===== config.mk =====
export PLATFORM = asap7
export DESIGN_NAME = fb_arbiter_flat
export DESIGN_NICKNAME = d
export VERILOG_FILES = /design/src/rtl/fb_arbiter_if.sv /design/src/rtl/fb_arbiter.sv /design/src/flat_wrapper.sv
export SDC_FILE = /design/constraint.sdc
export NUM_CORES = 1
export LEC_CHECK = 0
export BUFFER_PORTS_ARGS = -buffer_cell BUFx2_ASAP7_75t_R
export CORE_MARGIN = 1
export CORE_UTILIZATION = 45
export CORNER = BC
export DETAILED_ROUTE_END_ITERATION = 12
export PLACE_DENSITY = 0.78
export SETUP_SLACK_MARGIN = 40.0
export SLEW_MARGIN = 20
export SYNTH_ARGS = -nofsm -noshare
export SYNTH_HDL_FRONTEND = slang
export SYNTH_SLANG_ARGS = --single-unit
export TNS_END_PERCENT = 30

===== constraint.sdc =====
# times in ps, capacitances in fF
create_clock -name clk -period 175 [get_ports clk]
set_input_delay 35 -clock clk [delete_from_list [all_inputs] [get_ports clk]]
set_output_delay 35 -clock clk [all_outputs]
set_load 2 [all_outputs]

===== src/rtl/fb_arbiter_if.sv =====
// Frame-buffer arbiter bus: camera write port, analyzer/display read ports,
// freeze/frame_done control and the single-port RAM side.
interface fb_arbiter_if #(
  parameter int AW = 15,
  parameter int DW = 3
);
  logic          cam_we;
  logic [AW-1:0] cam_addr;
  logic [DW-1:0] cam_data;

  logic          ana_req;
  logic [AW-1:0] ana_addr;
  logic          ana_gnt;
  logic          ana_rvalid;
  logic [DW-1:0] ana_rdata;

  logic          vid_req;
  logic [AW-1:0] vid_addr;
  logic          vid_gnt;
  logic          vid_rvalid;
  logic [DW-1:0] vid_rdata;

  logic          freeze;
  logic          frame_done;

  logic          ram_we;
  logic [AW-1:0] ram_addr;
  logic [DW-1:0] ram_wdata;
  logic [DW-1:0] ram_rdata;

  // arbiter side
  modport slave (
    input  cam_we, cam_addr, cam_data,
    input  ana_req, ana_addr, vid_req, vid_addr, freeze, ram_rdata,
    output ana_gnt, ana_rvalid, ana_rdata,
    output vid_gnt, vid_rvalid, vid_rdata,
    output frame_done, ram_we, ram_addr, ram_wdata
  );

  // clients and RAM side
  modport master (
    output cam_we, cam_addr, cam_data,
    output ana_req, ana_addr, vid_req, vid_addr, freeze, ram_rdata,
    input  ana_gnt, ana_rvalid, ana_rdata,
    input  vid_gnt, vid_rvalid, vid_rdata,
    input  frame_done, ram_we, ram_addr, ram_wdata
  );
endinterface


===== src/rtl/fb_arbiter.sv =====
// Single-port frame-buffer arbiter: camera writes win, analyzer/display reads
// round-robin, FILL/FROZEN/SYNC write control. FB_ARBITER_DROP_STATS_EN adds drop_cnt.
module fb_arbiter #(
  parameter int AW         = 15,
  parameter int DW         = 3,
  parameter int FRAME_LAST = 25343
) (
  input  logic          clk,
  input  logic          rst,
  fb_arbiter_if.slave   bus
`ifdef FB_ARBITER_DROP_STATS_EN
  ,
  output logic [15:0]   drop_cnt
`endif
);

  localparam logic [AW-1:0] LAST_A = AW'(FRAME_LAST);

  typedef enum logic [1:0] {FILL, FROZEN, SYNC} state_t;

  state_t        state;
  logic          ptr;          // 0: analyzer has priority, 1: display
  logic          rd_ana_q, rd_vid_q;
  logic          ram_we_q;
  logic [AW-1:0] ram_addr_q;
  logic [DW-1:0] ram_wdata_q;
  logic          ana_rvalid_q, vid_rvalid_q;
  logic [DW-1:0] ana_rdata_q, vid_rdata_q;
  logic          frame_done_q;

  logic in_range, cam_ok, ana_gnt, vid_gnt, at_last;

  // Grants are gated by rst so they clear asynchronously with the registers.
  always_comb begin
    in_range = bus.cam_addr <= LAST_A;
    at_last  = bus.cam_addr == LAST_A;
    cam_ok   = rst && bus.cam_we && in_range &&
               ((state == FILL) || ((state == SYNC) && (bus.cam_addr == '0)));
    ana_gnt  = rst && !cam_ok && bus.ana_req && (!bus.vid_req || !ptr);
    vid_gnt  = rst && !cam_ok && bus.vid_req && (!bus.ana_req ||  ptr);
  end

  always_ff @(posedge clk or negedge rst) begin
    if (!rst) begin
      state        <= FILL;
      ptr          <= 1'b0;
      rd_ana_q     <= 1'b0;
      rd_vid_q     <= 1'b0;
      ram_we_q     <= 1'b0;
      ram_addr_q   <= '0;
      ram_wdata_q  <= '0;
      ana_rvalid_q <= 1'b0;
      vid_rvalid_q <= 1'b0;
      ana_rdata_q  <= '0;
      vid_rdata_q  <= '0;
      frame_done_q <= 1'b0;
    end else begin
      ram_we_q <= cam_ok;
      if (cam_ok) begin
        ram_addr_q  <= bus.cam_addr;
        ram_wdata_q <= bus.cam_data;
      end else if (ana_gnt) begin
        ram_addr_q  <= bus.ana_addr;
      end else if (vid_gnt) begin
        ram_addr_q  <= bus.vid_addr;
      end

      if (ana_gnt || vid_gnt) ptr <= ana_gnt;

      rd_ana_q     <= ana_gnt;
      rd_vid_q     <= vid_gnt;
      ana_rvalid_q <= rd_ana_q;
      vid_rvalid_q <= rd_vid_q;
      if (rd_ana_q) ana_rdata_q <= bus.ram_rdata;
      if (rd_vid_q) vid_rdata_q <= bus.ram_rdata;

      frame_done_q <= cam_ok && at_last;

      case (state)
        FILL:    if (cam_ok && at_last && bus.freeze) state <= FROZEN;
        FROZEN:  if (!bus.freeze) state <= SYNC;
        SYNC:    if (cam_ok) state <= FILL;
        default: state <= FILL;
      endcase
    end
  end

`ifdef FB_ARBITER_DROP_STATS_EN
  logic        cam_drop;
  logic [15:0] drop_cnt_q;

  assign cam_drop = bus.cam_we && !cam_ok && (state != FILL);

  always_ff @(posedge clk or negedge rst) begin
    if (!rst) begin
      drop_cnt_q <= '0;
    end else if ((state == SYNC) && cam_ok) begin
      drop_cnt_q <= '0;
    end else if (cam_drop && (drop_cnt_q != '1)) begin
      drop_cnt_q <= drop_cnt_q + 16'd1;
    end
  end

  assign drop_cnt = drop_cnt_q;
`endif

  assign bus.ana_gnt    = ana_gnt;
  assign bus.vid_gnt    = vid_gnt;
  assign bus.ana_rvalid = ana_rvalid_q;
  assign bus.vid_rvalid = vid_rvalid_q;
  assign bus.ana_rdata  = ana_rdata_q;
  assign bus.vid_rdata  = vid_rdata_q;
  assign bus.frame_done = frame_done_q;
  assign bus.ram_we     = ram_we_q;
  assign bus.ram_addr   = ram_addr_q;
  assign bus.ram_wdata  = ram_wdata_q;

endmodule


===== src/flat_wrapper.sv =====
// flat-port wrapper written by rule: the top's interface ports become plain ports
module fb_arbiter_flat 
#(
  parameter int AW         = 15,
  parameter int DW         = 3,
  parameter int FRAME_LAST = 25343
)
  (clk, rst, bus_cam_we, bus_cam_addr, bus_cam_data, bus_ana_req, bus_ana_addr, bus_vid_req, bus_vid_addr, bus_freeze, bus_ram_rdata, bus_ana_gnt, bus_ana_rvalid, bus_ana_rdata, bus_vid_gnt, bus_vid_rvalid, bus_vid_rdata, bus_frame_done, bus_ram_we, bus_ram_addr, bus_ram_wdata);
  fb_arbiter_if #(.AW(AW), .DW(DW)) bus_i ();
  input  logic clk;
  input  logic rst;
  input wire logic [$bits(bus_i.cam_we)-1:0] bus_cam_we;
  input wire logic [$bits(bus_i.cam_addr)-1:0] bus_cam_addr;
  input wire logic [$bits(bus_i.cam_data)-1:0] bus_cam_data;
  input wire logic [$bits(bus_i.ana_req)-1:0] bus_ana_req;
  input wire logic [$bits(bus_i.ana_addr)-1:0] bus_ana_addr;
  input wire logic [$bits(bus_i.vid_req)-1:0] bus_vid_req;
  input wire logic [$bits(bus_i.vid_addr)-1:0] bus_vid_addr;
  input wire logic [$bits(bus_i.freeze)-1:0] bus_freeze;
  input wire logic [$bits(bus_i.ram_rdata)-1:0] bus_ram_rdata;
  output wire logic [$bits(bus_i.ana_gnt)-1:0] bus_ana_gnt;
  output wire logic [$bits(bus_i.ana_rvalid)-1:0] bus_ana_rvalid;
  output wire logic [$bits(bus_i.ana_rdata)-1:0] bus_ana_rdata;
  output wire logic [$bits(bus_i.vid_gnt)-1:0] bus_vid_gnt;
  output wire logic [$bits(bus_i.vid_rvalid)-1:0] bus_vid_rvalid;
  output wire logic [$bits(bus_i.vid_rdata)-1:0] bus_vid_rdata;
  output wire logic [$bits(bus_i.frame_done)-1:0] bus_frame_done;
  output wire logic [$bits(bus_i.ram_we)-1:0] bus_ram_we;
  output wire logic [$bits(bus_i.ram_addr)-1:0] bus_ram_addr;
  output wire logic [$bits(bus_i.ram_wdata)-1:0] bus_ram_wdata;
  assign bus_i.cam_we = bus_cam_we;
  assign bus_i.cam_addr = bus_cam_addr;
  assign bus_i.cam_data = bus_cam_data;
  assign bus_i.ana_req = bus_ana_req;
  assign bus_i.ana_addr = bus_ana_addr;
  assign bus_i.vid_req = bus_vid_req;
  assign bus_i.vid_addr = bus_vid_addr;
  assign bus_i.freeze = bus_freeze;
  assign bus_i.ram_rdata = bus_ram_rdata;
  assign bus_ana_gnt = bus_i.ana_gnt;
  assign bus_ana_rvalid = bus_i.ana_rvalid;
  assign bus_ana_rdata = bus_i.ana_rdata;
  assign bus_vid_gnt = bus_i.vid_gnt;
  assign bus_vid_rvalid = bus_i.vid_rvalid;
  assign bus_vid_rdata = bus_i.vid_rdata;
  assign bus_frame_done = bus_i.frame_done;
  assign bus_ram_we = bus_i.ram_we;
  assign bus_ram_addr = bus_i.ram_addr;
  assign bus_ram_wdata = bus_i.ram_wdata;
  fb_arbiter #(.AW(AW), .DW(DW), .FRAME_LAST(FRAME_LAST)) u_core (.clk(clk), .rst(rst), .bus(bus_i));
endmodule

==> implementation parameters, run 1 <==
Parameter                              Value

Outcome
  Status    complete, but fails checks
  Violations in the final reports    setup timing

Clock network
  Number of buffers inserted by hold repair at cts    0
  Clock tree from TritonCTS    done
  Reg clk slew, reported paths    29 ps
  Clock tree buffer depth    2
  Root buf cell    BUFx2
  Sinks on Clock Net    33
  Source-to-sink clock delay at the later pin of the worst-skew pair    around 40 ps
  Clock buffer count from CTS    5
  CTS HTree Levels    2

Logic synthesis
  Cell area after synthesis    between 20 and 30 sq um
  Synth top area share    47.1%
  Cells taking the most area after synthesis    DFFASRHQNx1 47%, AO221x2 9.7%, OA211x2 7.5%
  Post-synthesis area per instance    0.149 sq um
  Most instantiated library cell after synthesis    INVx1
  Share of async-settable or async-resettable flops after synthesis    100%
  Number of distinct library cell variants in the gate-level netlist after synthesis    25
  Cells after Synth    178
  Count of state elements after synthesis    33
  Portion of the post-synthesis area used by sequential elements    47.1%
  List of most frequent post-synthesis cells    34 x INVx1, 33 x DFFASRHQNx1, 17 x OA211x2
  Count of warnings emitted by yosys    1
  Library cell occupying the most area in the post-synthesis netlist    DFFASRHQNx1
  Leading register cell type out of synthesis    DFFASRHQNx1

Global routing
  Wire length of the first global-routing pass    1130 microns
  Overall routing resource usage    9.92%
  Largest net degree at the start of global routing    19
  Total overflow reported by the global router    0
  Via count of the first global-routing pass    2460

STA
  Actual slew at the worst max-slew pin    38.5 ps
  Worst hold margin    4.26 ps
  Fin Clk Skew    3.79 ps
  Count of endpoints failing setup in the final report    23
  Maximum clock rate    between 4 and 5 GHz
  Rel. slew slack    88.0%
  Part of the cycle the worst path needs    139%
  Period minus WS final    about 240 ps
  Number of max-slew violations in the final report    0
  Setup WS post-layout    -68.3 ps
  Final-report hold violation count    0
  Setup repair after global routing missed its margin    yes

Job
  Max-capacitance violation count    0

Setup path
  Endpoint arrival time on the critical path    208 ps
  Largest stage delay on the critical path    about 50 ps
  Nature of the critical path endpoint    output pin
  Top delay family on crit path    simple AND/OR/NAND/NOR gates
  Required time of the critical path    roughly 140 ps
  Critical Path Source Type    flop
  Total buffers and inverters traversed by the critical path    1
  Critical setup path kind    reg2out
  Worst path slowest cell    DFFASRHQNx1
  Maximum fanout encountered on the critical timing path    3
  Cell chain of the critical path    OR4x1 -> OR3x1 -> OA21x2 -> OR2x6 -> AND3x1 -> BUFx3

Die
  Starting utilization of the core area    46.2%
  Core Footprint    57.6 sq um
  Total I/O pin count    87
  Number of rows created at floorplan    28
  Die area    roughly 94 sq um
  Die X-Extent    9.68 microns
  Die outline height    9.68 microns

Place
  Routability Congestion    between 0.5 and 0.6
  Setup Slack @ Placement    -36.4 ps
  Placed wire-length estimate after detailed placement    541 microns
  PortBufs    86

Final layout
  Share of final-layout standard cells stronger than drive strength 1    54.7%
  Count of filler cells inserted in the layout    310
  Number of nets in the layout    378
  Number of diodes added for antenna fixing    0
  Area growth syn-to-layout    46.9%

Drt
  Via count normalized by instance count    6.60
  DRT Wirelength    723 microns
  Detailed Routing Iterations Pass 1    4
  Average wire per standard cell    1.91 microns
  Residual DRC    0
  Iteration-0 DRC Markers    133
  Via count    2496
  Number of nets still failing antenna checks after routing    0

Power
  Worst voltage drop across the vdd grid    0.00741 V
  Leakage power    between 15 and 20 nW
  Power density over cell area    between 30000 and 40000 nW/um^2

Worst hold path
  Hold crit path type    in2async
[worst paths after layout]
check                                  from                      end  slack (ps)  cells after the start
max in group asynchronous               rst  u_core.bus.ram_addr[13]         119                      3
setup reg to reg            u_core.state[1]   u_core.bus.ram_addr[1]         -50                      9
hold / removal                          rst   u_core.bus.ram_addr[8]           4                      2
min in group clk           bus_ram_rdata[2]  u_core.bus.vid_rdata[2]           6                      2
hold reg to reg                  u_core.ptr               u_core.ptr          45                      1
setup / recovery            u_core.state[1]              bus_ana_gnt         -68                      6
[sequential cells by signal (all words and copies together) (netlist names)]
| signal | count |
|---|---|
| u_core.bus.ana_rdata | 3 |
| u_core.rd_vid_q | 1 |
| u_core.bus.ram_we | 1 |
| u_core.bus.vid_rvalid | 1 |
| u_core.rd_ana_q | 1 |
| u_core.bus.vid_rdata | 3 |
| u_core.ptr | 1 |
| u_core.bus.ram_wdata | 3 |
| u_core.bus.ana_rvalid | 1 |
| u_core.state | 2 |
| u_core.bus.frame_done | 1 |
| u_core.bus.ram_addr | 15 |
[where the power goes]
| part | internal (mW) | total (mW) | switching, mW | leakage (nW) |
|---|---|---|---|---|
| Combinational | 0.357 | 0.640 | 0.283 | 15.4 |
| Sequential | 0.348 | 0.378 | 0.0302 | 3.72 |
| Clock | 0.0508 | 0.166 | 0.116 | 0.413 |
[layer usage]
layer	up-vias	global-route usage, %	part of all wire [%]	wire [microns]
M6	0	0	0	0
M4	63	3.15	11	81
M2	1310	19.1	30	217
M3	215	21.3	50	364
M7	-	0	0	0
M5	0	4.70	8.3	60
M1	908	-	-	-
[area by class of cell]
cell class,instances,area [sq um],share of cell area [%]
multi-input combinational,97,11.1,28.4
timing repair buffer,113,9.78,25.1
clock buffer,5,0.365,0.934
clock inverter,3,0.262,0.672
tap,56,1.63,4.18
timing repair inverter,3,0.321,0.822
inverter,35,1.63,4.18
sequential,33,12.5,32.1
tie,33,1.44,3.70
[logic make-up (layout without fill, tap and decap cells)]
group                  count (synthesis)  in the layout  share of synthesized area [%]
AOI/OAI and AO/OA                     65             66                           30.2
buffers and inverters                 48            159                           11.4
DFF                                   33             33                           47.1
other                                  1             33                          0.165
and+or+nand+nor                       31             31                           11.1
[per-stage QoR]
| step | utilization, % | power, mW | TNS (ps) | instance area, sq um | std cells |
|---|---|---|---|---|---|
| 3_5_place_dp | 63.1 | 0.901 | -756 | 36.3 | 358 |
| 2_1_floorplan | - | 0.736 | -403 | 28.0 | 210 |
| 3_3_place_gp | 63.1 | 0.896 | -697 | 36.3 | 358 |
| 4_1_cts | 67.6 | 1.18 | -902 | 38.9 | 377 |
| 6_report | 67.8 | 1.18 | -1087 | 39.0 | 378 |
| 5_1_grt | 67.8 | 1.22 | -1185 | 39.0 | 378 |
[placed cells by master, fill, tap and decap left out, types with 5 or more instances in the layout]
master,count
AND2x2,8
BUFx2,64
NAND2x1,5
DFFASRHQNx1,33
OA21x2,7
AO21x1,7
BUFx6f,7
BUFx3,45
TIEHIx1,33
OA211x2,17
INVx1,34
AO32x1,15
OR3x1,6
AO221x2,16
[repair_timing]
item,4_1_cts,5_1_grt
pin swaps,9,4
gates cloned,5,0
gates resized for setup,40,2
setup endpoints to repair,54,54
setup buffers,6,1
Power figures use the tool's default switching activity.
==> run 2: changes to the inputs <==
==> constraint.sdc (replaced) <==
# times in ps, capacitances in fF
create_clock -name clk -period 175 [get_ports clk]
set_input_delay 35 -clock clk [delete_from_list [all_inputs] [get_ports clk]]
set_output_delay 35 -clock clk [all_outputs]
set_load 5 [all_outputs]
==> run 2 against run 1 <==
- combinational power rose by 15%
- non-clock buffer count fell by 1
- sequential power barely moved
- die area did not move
- setup slack improved by 1.4 ps
- the flow still finishes with violations (setup timing)
- clock skew barely moved
- first-iteration DRC count fell by 21%
- sequential share of layout area barely moved
==> implementation parameters, run 2 (synthesized netlist as in run 1, its figures left out) <==
Parameter                              Value

Setup path
  Capture point of the worst path    bus_vid_gnt
  FF-to-FF setup slack    -45 ps (+5 ps)
  Largest stage delay on the critical path    47 ps (-2 ps)
  Total buffers and inverters traversed by the critical path    1 (unchanged)
  Critical setup path kind    reg2out
  Top delay family on crit path    simple AND/OR/NAND/NOR gates
  Logic depth of the worst path, buffers included    6 (unchanged)
  Startpoint of the worst setup timing path    u_core.state[1]
  Critical Path Source Type    flop
  Cell chain of the critical path    OR4x1 -> OR3x1 -> OA21x2 -> OR2x6 -> AND4x2 -> BUFx6f
  Path depth of the worst reg2reg path    9 (unchanged)
  Nature of the critical path endpoint    output pin
  Maximum fanout encountered on the critical timing path    3 (unchanged)
  Reg-to-Reg End    u_core.bus.ram_addr[12]
  Required time of the critical path    140 ps (about the same)
  Startpoint of the worst register-to-register path    u_core.state[1]
  Endpoint arrival time on the critical path    207 ps (about the same)
  Worst path slowest cell    DFFASRHQNx1

Global routing
  Wire length of the first global-routing pass    1130 microns (about the same)
  Total overflow reported by the global router    0 (unchanged)
  Overall routing resource usage    9.75% (-0.17 points)
  Largest net degree at the start of global routing    26 (+7)
  Via count of the first global-routing pass    2410 (-2.0%)

Job
  Max-capacitance violation count    0 (unchanged)

Drt
  DRT Wirelength    704 microns (-2.6%)
  Via count normalized by instance count    6.48 (-1.9%)
  Residual DRC    0 (unchanged)
  Number of nets still failing antenna checks after routing    0 (unchanged)
  Via count    2423 (-2.9%)
  Iteration-0 DRC Markers    105 (-21%)
  Detailed Routing Iterations Pass 1    4 (unchanged)
  Average wire per standard cell    1.88 microns (-1.6%)

Power
  Total power draw    1.28 mW (+8.3%)
  Power density over cell area    32900 nW/um^2 (+8.3%)
  Worst voltage drop across the vdd grid    0.00647 V (-13%)
  Leakage power    19.7 nW (+0.65%)

Final layout
  Number of diodes added for antenna fixing    0 (unchanged)
  Area growth syn-to-layout    47.0% (about the same)
  Most common cell after layout, fill and taps aside    BUFx2
  Most frequent cells in the layout    61 x BUFx2, 44 x BUFx3, 34 x INVx1, 33 x DFFASRHQNx1, 33 x TIEHIx1
  Share of final-layout standard cells stronger than drive strength 1    55.0% (+0.37 points)
  Number of nets in the layout    374 (-1.1%)
  Count of filler cells inserted in the layout    337 (+8.7%)
  Utilization after layout    67.8% (about the same)
  Number of flip-flops in the largest register    15 (unchanged)

STA
  Rel. slew slack    83.8% (-4.1 points)
  Number of max-slew violations in the final report    0 (unchanged)
  Fin Clk Skew    3.80 ps (+0.00785 ps)
  Setup WS post-layout    -66.8 ps (+1.43 ps)
  Part of the cycle the worst path needs    138% (-0.82 points)
  Actual slew at the worst max-slew pin    51.8 ps (+13.2 ps)
  Period minus WS final    242 ps (-1.43 ps)
  Final-report hold violation count    0 (unchanged)
  Setup repair after global routing missed its margin    yes
  Count of endpoints failing setup in the final report    22 (-4.3%)
  Worst hold margin    5.14 ps (+0.874 ps)
  Maximum clock rate    4.14 GHz (+0.59%)

Die
  Die X-Extent    9.68 microns (unchanged)
  Total I/O pin count    87 (unchanged)
  Die area    93.8 sq um (unchanged)
  Number of rows created at floorplan    28 (unchanged)
  Die outline height    9.68 microns (unchanged)
  Starting utilization of the core area    46.2% (unchanged)
  Core Footprint    57.6 sq um (unchanged)

Place
  Routability Congestion    0.556 (+0.67%)
  PortBufs    86 (unchanged)
  Placed wire-length estimate after detailed placement    546 microns (+0.92%)
  Setup Slack @ Placement    -38.4 ps (-1.97 ps)

Clock network
  Source-to-sink clock delay at the later pin of the worst-skew pair    40 ps (about the same)
  CTS HTree Levels    2 (unchanged)
  Sinks on Clock Net    33 (unchanged)
  Clock tree from TritonCTS    done
  Reg clk slew, reported paths    27 ps (about the same)
  Clock buffer count from CTS    5 (unchanged)
  Root buf cell    BUFx2
  Clock tree buffer depth    2 (unchanged)

Outcome
  Status    complete, but fails checks
  Violations in the final reports    setup timing

Worst hold path
  Hold crit path type    in2reg
-- run 2: worst min-delay path by stage --
stage	startpoint	endpoint	slack, ps	cells past startpoint
finish	bus_ram_rdata[2]	u_core.bus.ana_rdata[2]	5	2
global route	bus_ram_rdata[2]	u_core.bus.vid_rdata[2]	4	2
CTS	bus_ram_rdata[2]	u_core.bus.ana_rdata[2]	5	2
detailed placement	u_core.ptr	u_core.ptr	43	1
global placement	u_core.ptr	u_core.ptr	43	1
floorplan	rst	u_core.bus.ana_rdata[0]	18	0
-- run 2: repair_timing --
action                                  4_1_cts  5_1_grt
endpoints found under the setup margin       54       54
hold buffers                                  0        0
setup buffers                                 2        2
pin swaps                                    13        7
gates cloned                                  2        0
gates resized for setup                      45        3
-- run 2: area by class of cell --
| class | count | area [sq um] | share of cell area (%) |
|---|---|---|---|
| repair buffers | 112 | 10.0 | 25.7 |
| well taps | 56 | 1.63 | 4.18 |
| clock inverters | 3 | 0.262 | 0.672 |
| flip-flops and latches | 33 | 12.5 | 32.0 |
| multi-input cells | 97 | 11.2 | 28.6 |
| clock buffers | 5 | 0.365 | 0.934 |
| tie cells | 33 | 1.44 | 3.70 |
| inverters | 35 | 1.63 | 4.18 |
-- run 2: worst reg2reg max path, delay by kind of cell, from the launching register on --
family	cells	stage delay (ps)
AOI/OAI and AO/OA	3	68
buffers and inverters	4	54
DFF	1	47
and+or+nand+nor	2	49
-- run 2: per-stage QoR --
step | instances | TNS [ps] | instance area (sq um)
3_5_place_dp | 360 | -751 | 36.6
5_1_grt | 374 | -1066 | 39.0
6_report | 374 | -961 | 39.0
3_3_place_gp | 360 | -674 | 36.6
2_1_floorplan | 210 | -408 | 28.0
4_1_cts | 372 | -737 | 38.6
-- run 2: metal layers --
layer  GRT usage (%)  routed length (microns)
M3              19.9                      347
M7                 0                        0
M6                 0                        0
M4              3.60                       78
M5              5.03                       62
M2              19.2                      214
-- run 2: where the power goes --
| group | switching (mW) | internal [mW] |
|---|---|---|
| Clock | 0.117 | 0.0508 |
| Combinational | 0.361 | 0.378 |
| Sequential | 0.0291 | 0.348 |
==> run 3: changes to the inputs <==
CORE_UTILIZATION = 49   (was 45)
PLACE_DENSITY = 0.81   (was 0.78)
clock period = 260 ps   (was 175 ps; I/O delays follow)
==> run 3 against run 2 <==
- the flow still finishes with violations (setup timing)
- worst hold slack better by 19 ps
- final cell count shrank 6.4%
- combinational power is 48% lower
- non-clock buffer count shrank 20
- first-iteration DRC count is 10% higher
- final area decreased by 8.2%
- sequential share of layout area increased by 2.9 points
- die area down 6.5%
- critical endpoint unchanged
==> implementation parameters, run 3 (synthesized netlist as in run 1, its figures left out) <==
Parameter                              Value

Global routing
  Via count of the first global-routing pass    2191 (-9.1%)
  Wire length of the first global-routing pass    1010 microns (-10%)
  Total overflow reported by the global router    0 (unchanged)
  Largest net degree at the start of global routing    55 (+110%)
  Overall routing resource usage    9.11% (-0.63 points)

Setup path
  Worst path slowest cell    DFFASRHQNx1
  Top delay family on crit path    simple AND/OR/NAND/NOR gates
  Nature of the critical path endpoint    output pin
  Endpoint arrival time on the critical path    210 ps (+3 ps)
  Cell chain of the critical path    OR4x1 -> OR3x1 -> OA21x2 -> OR2x6 -> AND4x2 -> BUFx6f
  Maximum fanout encountered on the critical timing path    3 (unchanged)
  Critical Path Source Type    flop
  Required time of the critical path    208 ps (+68 ps)
  Critical setup path kind    reg2out
  Largest stage delay on the critical path    51 ps (+3 ps)
  Total buffers and inverters traversed by the critical path    1 (unchanged)

STA
  Setup WS post-layout    -1.75 ps (+65.1 ps)
  Maximum clock rate    3.82 GHz
  Worst hold margin    24.5 ps (+19.3 ps)
  Part of the cycle the worst path needs    101%
  Period minus WS final    262 ps
  Setup repair after global routing missed its margin    yes
  Total negative slack for setup checks    -2.60 ps (+958 ps)
  Number of max-slew violations in the final report    0 (unchanged)
  Rel. slew slack    72.9% (-11 points)
  Count of endpoints failing setup in the final report    2 (-91%)
  Fin Clk Skew    2.79 ps (-1.01 ps)
  Actual slew at the worst max-slew pin    86.6 ps (+34.8 ps)
  Final-report hold violation count    0 (unchanged)

Clock network
  Source-to-sink clock delay at the later pin of the worst-skew pair    37 ps (-3 ps)
  Clock tree from TritonCTS    done
  Clock tree buffer depth    2 (unchanged)
  Root buf cell    BUFx2
  Sinks on Clock Net    33 (unchanged)
  Number of buffers inserted by hold repair at cts    0 (unchanged)
  Reg clk slew, reported paths    24 ps (-4 ps)
  Clock buffer count from CTS    5 (unchanged)
  CTS HTree Levels    2 (unchanged)

Drt
  Residual DRC    0 (unchanged)
  M3 Wirelength    300 microns (-14%)
  Average wire per standard cell    1.85 microns (-1.6%)
  Number of nets still failing antenna checks after routing    0 (unchanged)
  DRT Wirelength    648 microns (-8.0%)
  Via count    2347 (-3.1%)
  Wire length on M2    212 microns (-0.93%)
  WL M4    71 microns (-9.0%)
  Via count normalized by instance count    6.71 (+3.5%)
  Detailed Routing Iterations Pass 1    3 (-1)
  Iteration-0 DRC Markers    116 (+10%)

Place
  PortBufs    86 (unchanged)
  Post-place instance area    34.7 sq um (-5.0%)
  Routability Congestion    0.535 (-3.8%)
  Placed cell count    339 (-5.8%)
  Placed wire-length estimate after detailed placement    487 microns (-11%)
  Setup Slack @ Placement    15.3 ps (+53.7 ps)

Die
  Die outline height    9.36 microns (-3.3%)
  Die X-Extent    9.36 microns (-3.3%)
  Core Footprint    51.2 sq um (-11%)
  Die area    87.7 sq um (-6.5%)
  Total I/O pin count    87 (unchanged)
  Number of rows created at floorplan    26 (-7.1%)
  Starting utilization of the core area    51.9% (+5.8 points)

Final layout
  Area growth syn-to-layout    35.0%
  Number of flip-flops in the largest register    15 (unchanged)
  Number of nets in the layout    354 (-5.3%)
  Number of diodes added for antenna fixing    0 (unchanged)
  Utilization after layout    70.1% (+2.2 points)
  Count of filler cells inserted in the layout    320 (-5.0%)
  Most frequent cells in the layout    90 x BUFx2, 34 x INVx1, 33 x DFFASRHQNx1, 33 x TIEHIx1, 17 x OA211x2
  Number of non-filler instances in the completed layout    350 (-6.4%)
  Most common cell after layout, fill and taps aside    BUFx2
  Share of final-layout standard cells stronger than drive strength 1    51.7% (-3.4 points)
  Non-Filler Cell Area, Final    35.9 sq um (-8.2%)

Outcome
  Violations in the final reports    setup timing
  Status    complete, but fails checks

Job
  Max-capacitance violation count    0 (unchanged)

Power
  Switching pwr    0.303 mW (-40%)
  Cell internal pwr    0.448 mW (-42%)
  Part of the total power dissipated in sequential elements    33.9% (+4.5 points)
  Leakage power    16.1 nW (-18%)
  Power share of the combinational group    50.9% (-6.7 points)
  Worst voltage drop across the vdd grid    0.00427 V (-34%)
  Clock network fraction of total power    15.1% (+2.1 points)
  Power density over cell area    21000 nW/um^2 (-36%)
  Switching share of total power    40.3% (+0.87 points)
  Total power draw    0.751 mW (-41%)

Worst hold path
  Hold crit path type    in2reg
-- run 3: cell count changes in the layout (fill, tap and decap cells not counted), moves of 3 or more --
cell	delta
BUFx2	+29
BUFx6f	-6
BUFx12f	-3
BUFx3	-39
-- run 3: cell type report --
class                           instances  area [sq um]  area share [%]
Inverter                               35          1.59            4.43
Clock inverter                          1        0.0729           0.203
Tap cell                               52          1.52            4.23
Multi-Input combinational cell         97          11.1            31.0
Tie cell                               33          1.44            4.03
Sequential cell                        33          12.5            34.9
Clock buffer                            7         0.612            1.71
Timing Repair Buffer                   92          7.00            19.5
-- run 3: timing repair --
action / 4_1_cts / 5_1_grt
resized for setup: 6 / 0
pin swaps: 4 / 0
setup buffers: 2 / 0
gates cloned: 0 / 1
setup endpoints to repair: 17 / 17
-- run 3: final timing paths --
check / depth (start not counted) / slack (ps) / endpoint / startpoint
min in group asynchronous: 2 / 27 / u_core.bus.ram_we / rst
max: 6 / -2 / bus_vid_gnt / u_core.state[1]
max reg2reg: 6 / 46 / u_core.bus.ram_addr[0] / u_core.state[1]
min reg2reg: 1 / 44 / u_core.bus.ana_rvalid / u_core.rd_ana_q
max in group asynchronous: 2 / 206 / u_core.bus.ram_addr[13] / rst
min: 2 / 24 / u_core.bus.vid_rdata[1] / bus_ram_rdata[1]
-- run 3: power by group through the flow --
stage	Clock [mW]	Combinational, mW	Sequential, mW
after global routing	0.120	0.397	0.257
after global placement	0	0.367	0.260
final	0.114	0.383	0.255
after detailed placement	0	0.369	0.260
after floorplan	0	0.291	0.258
after CTS	0.115	0.381	0.254
-- run 3: metal layers --
layer,vias up,part of all wire (%),track usage [%]
M1,860,-,-
M2,1237,33,19.1
M3,187,46,17.1
M4,63,11,3.23
M5,0,9.7,5.68
M6,0,0,0
M7,-,0,0
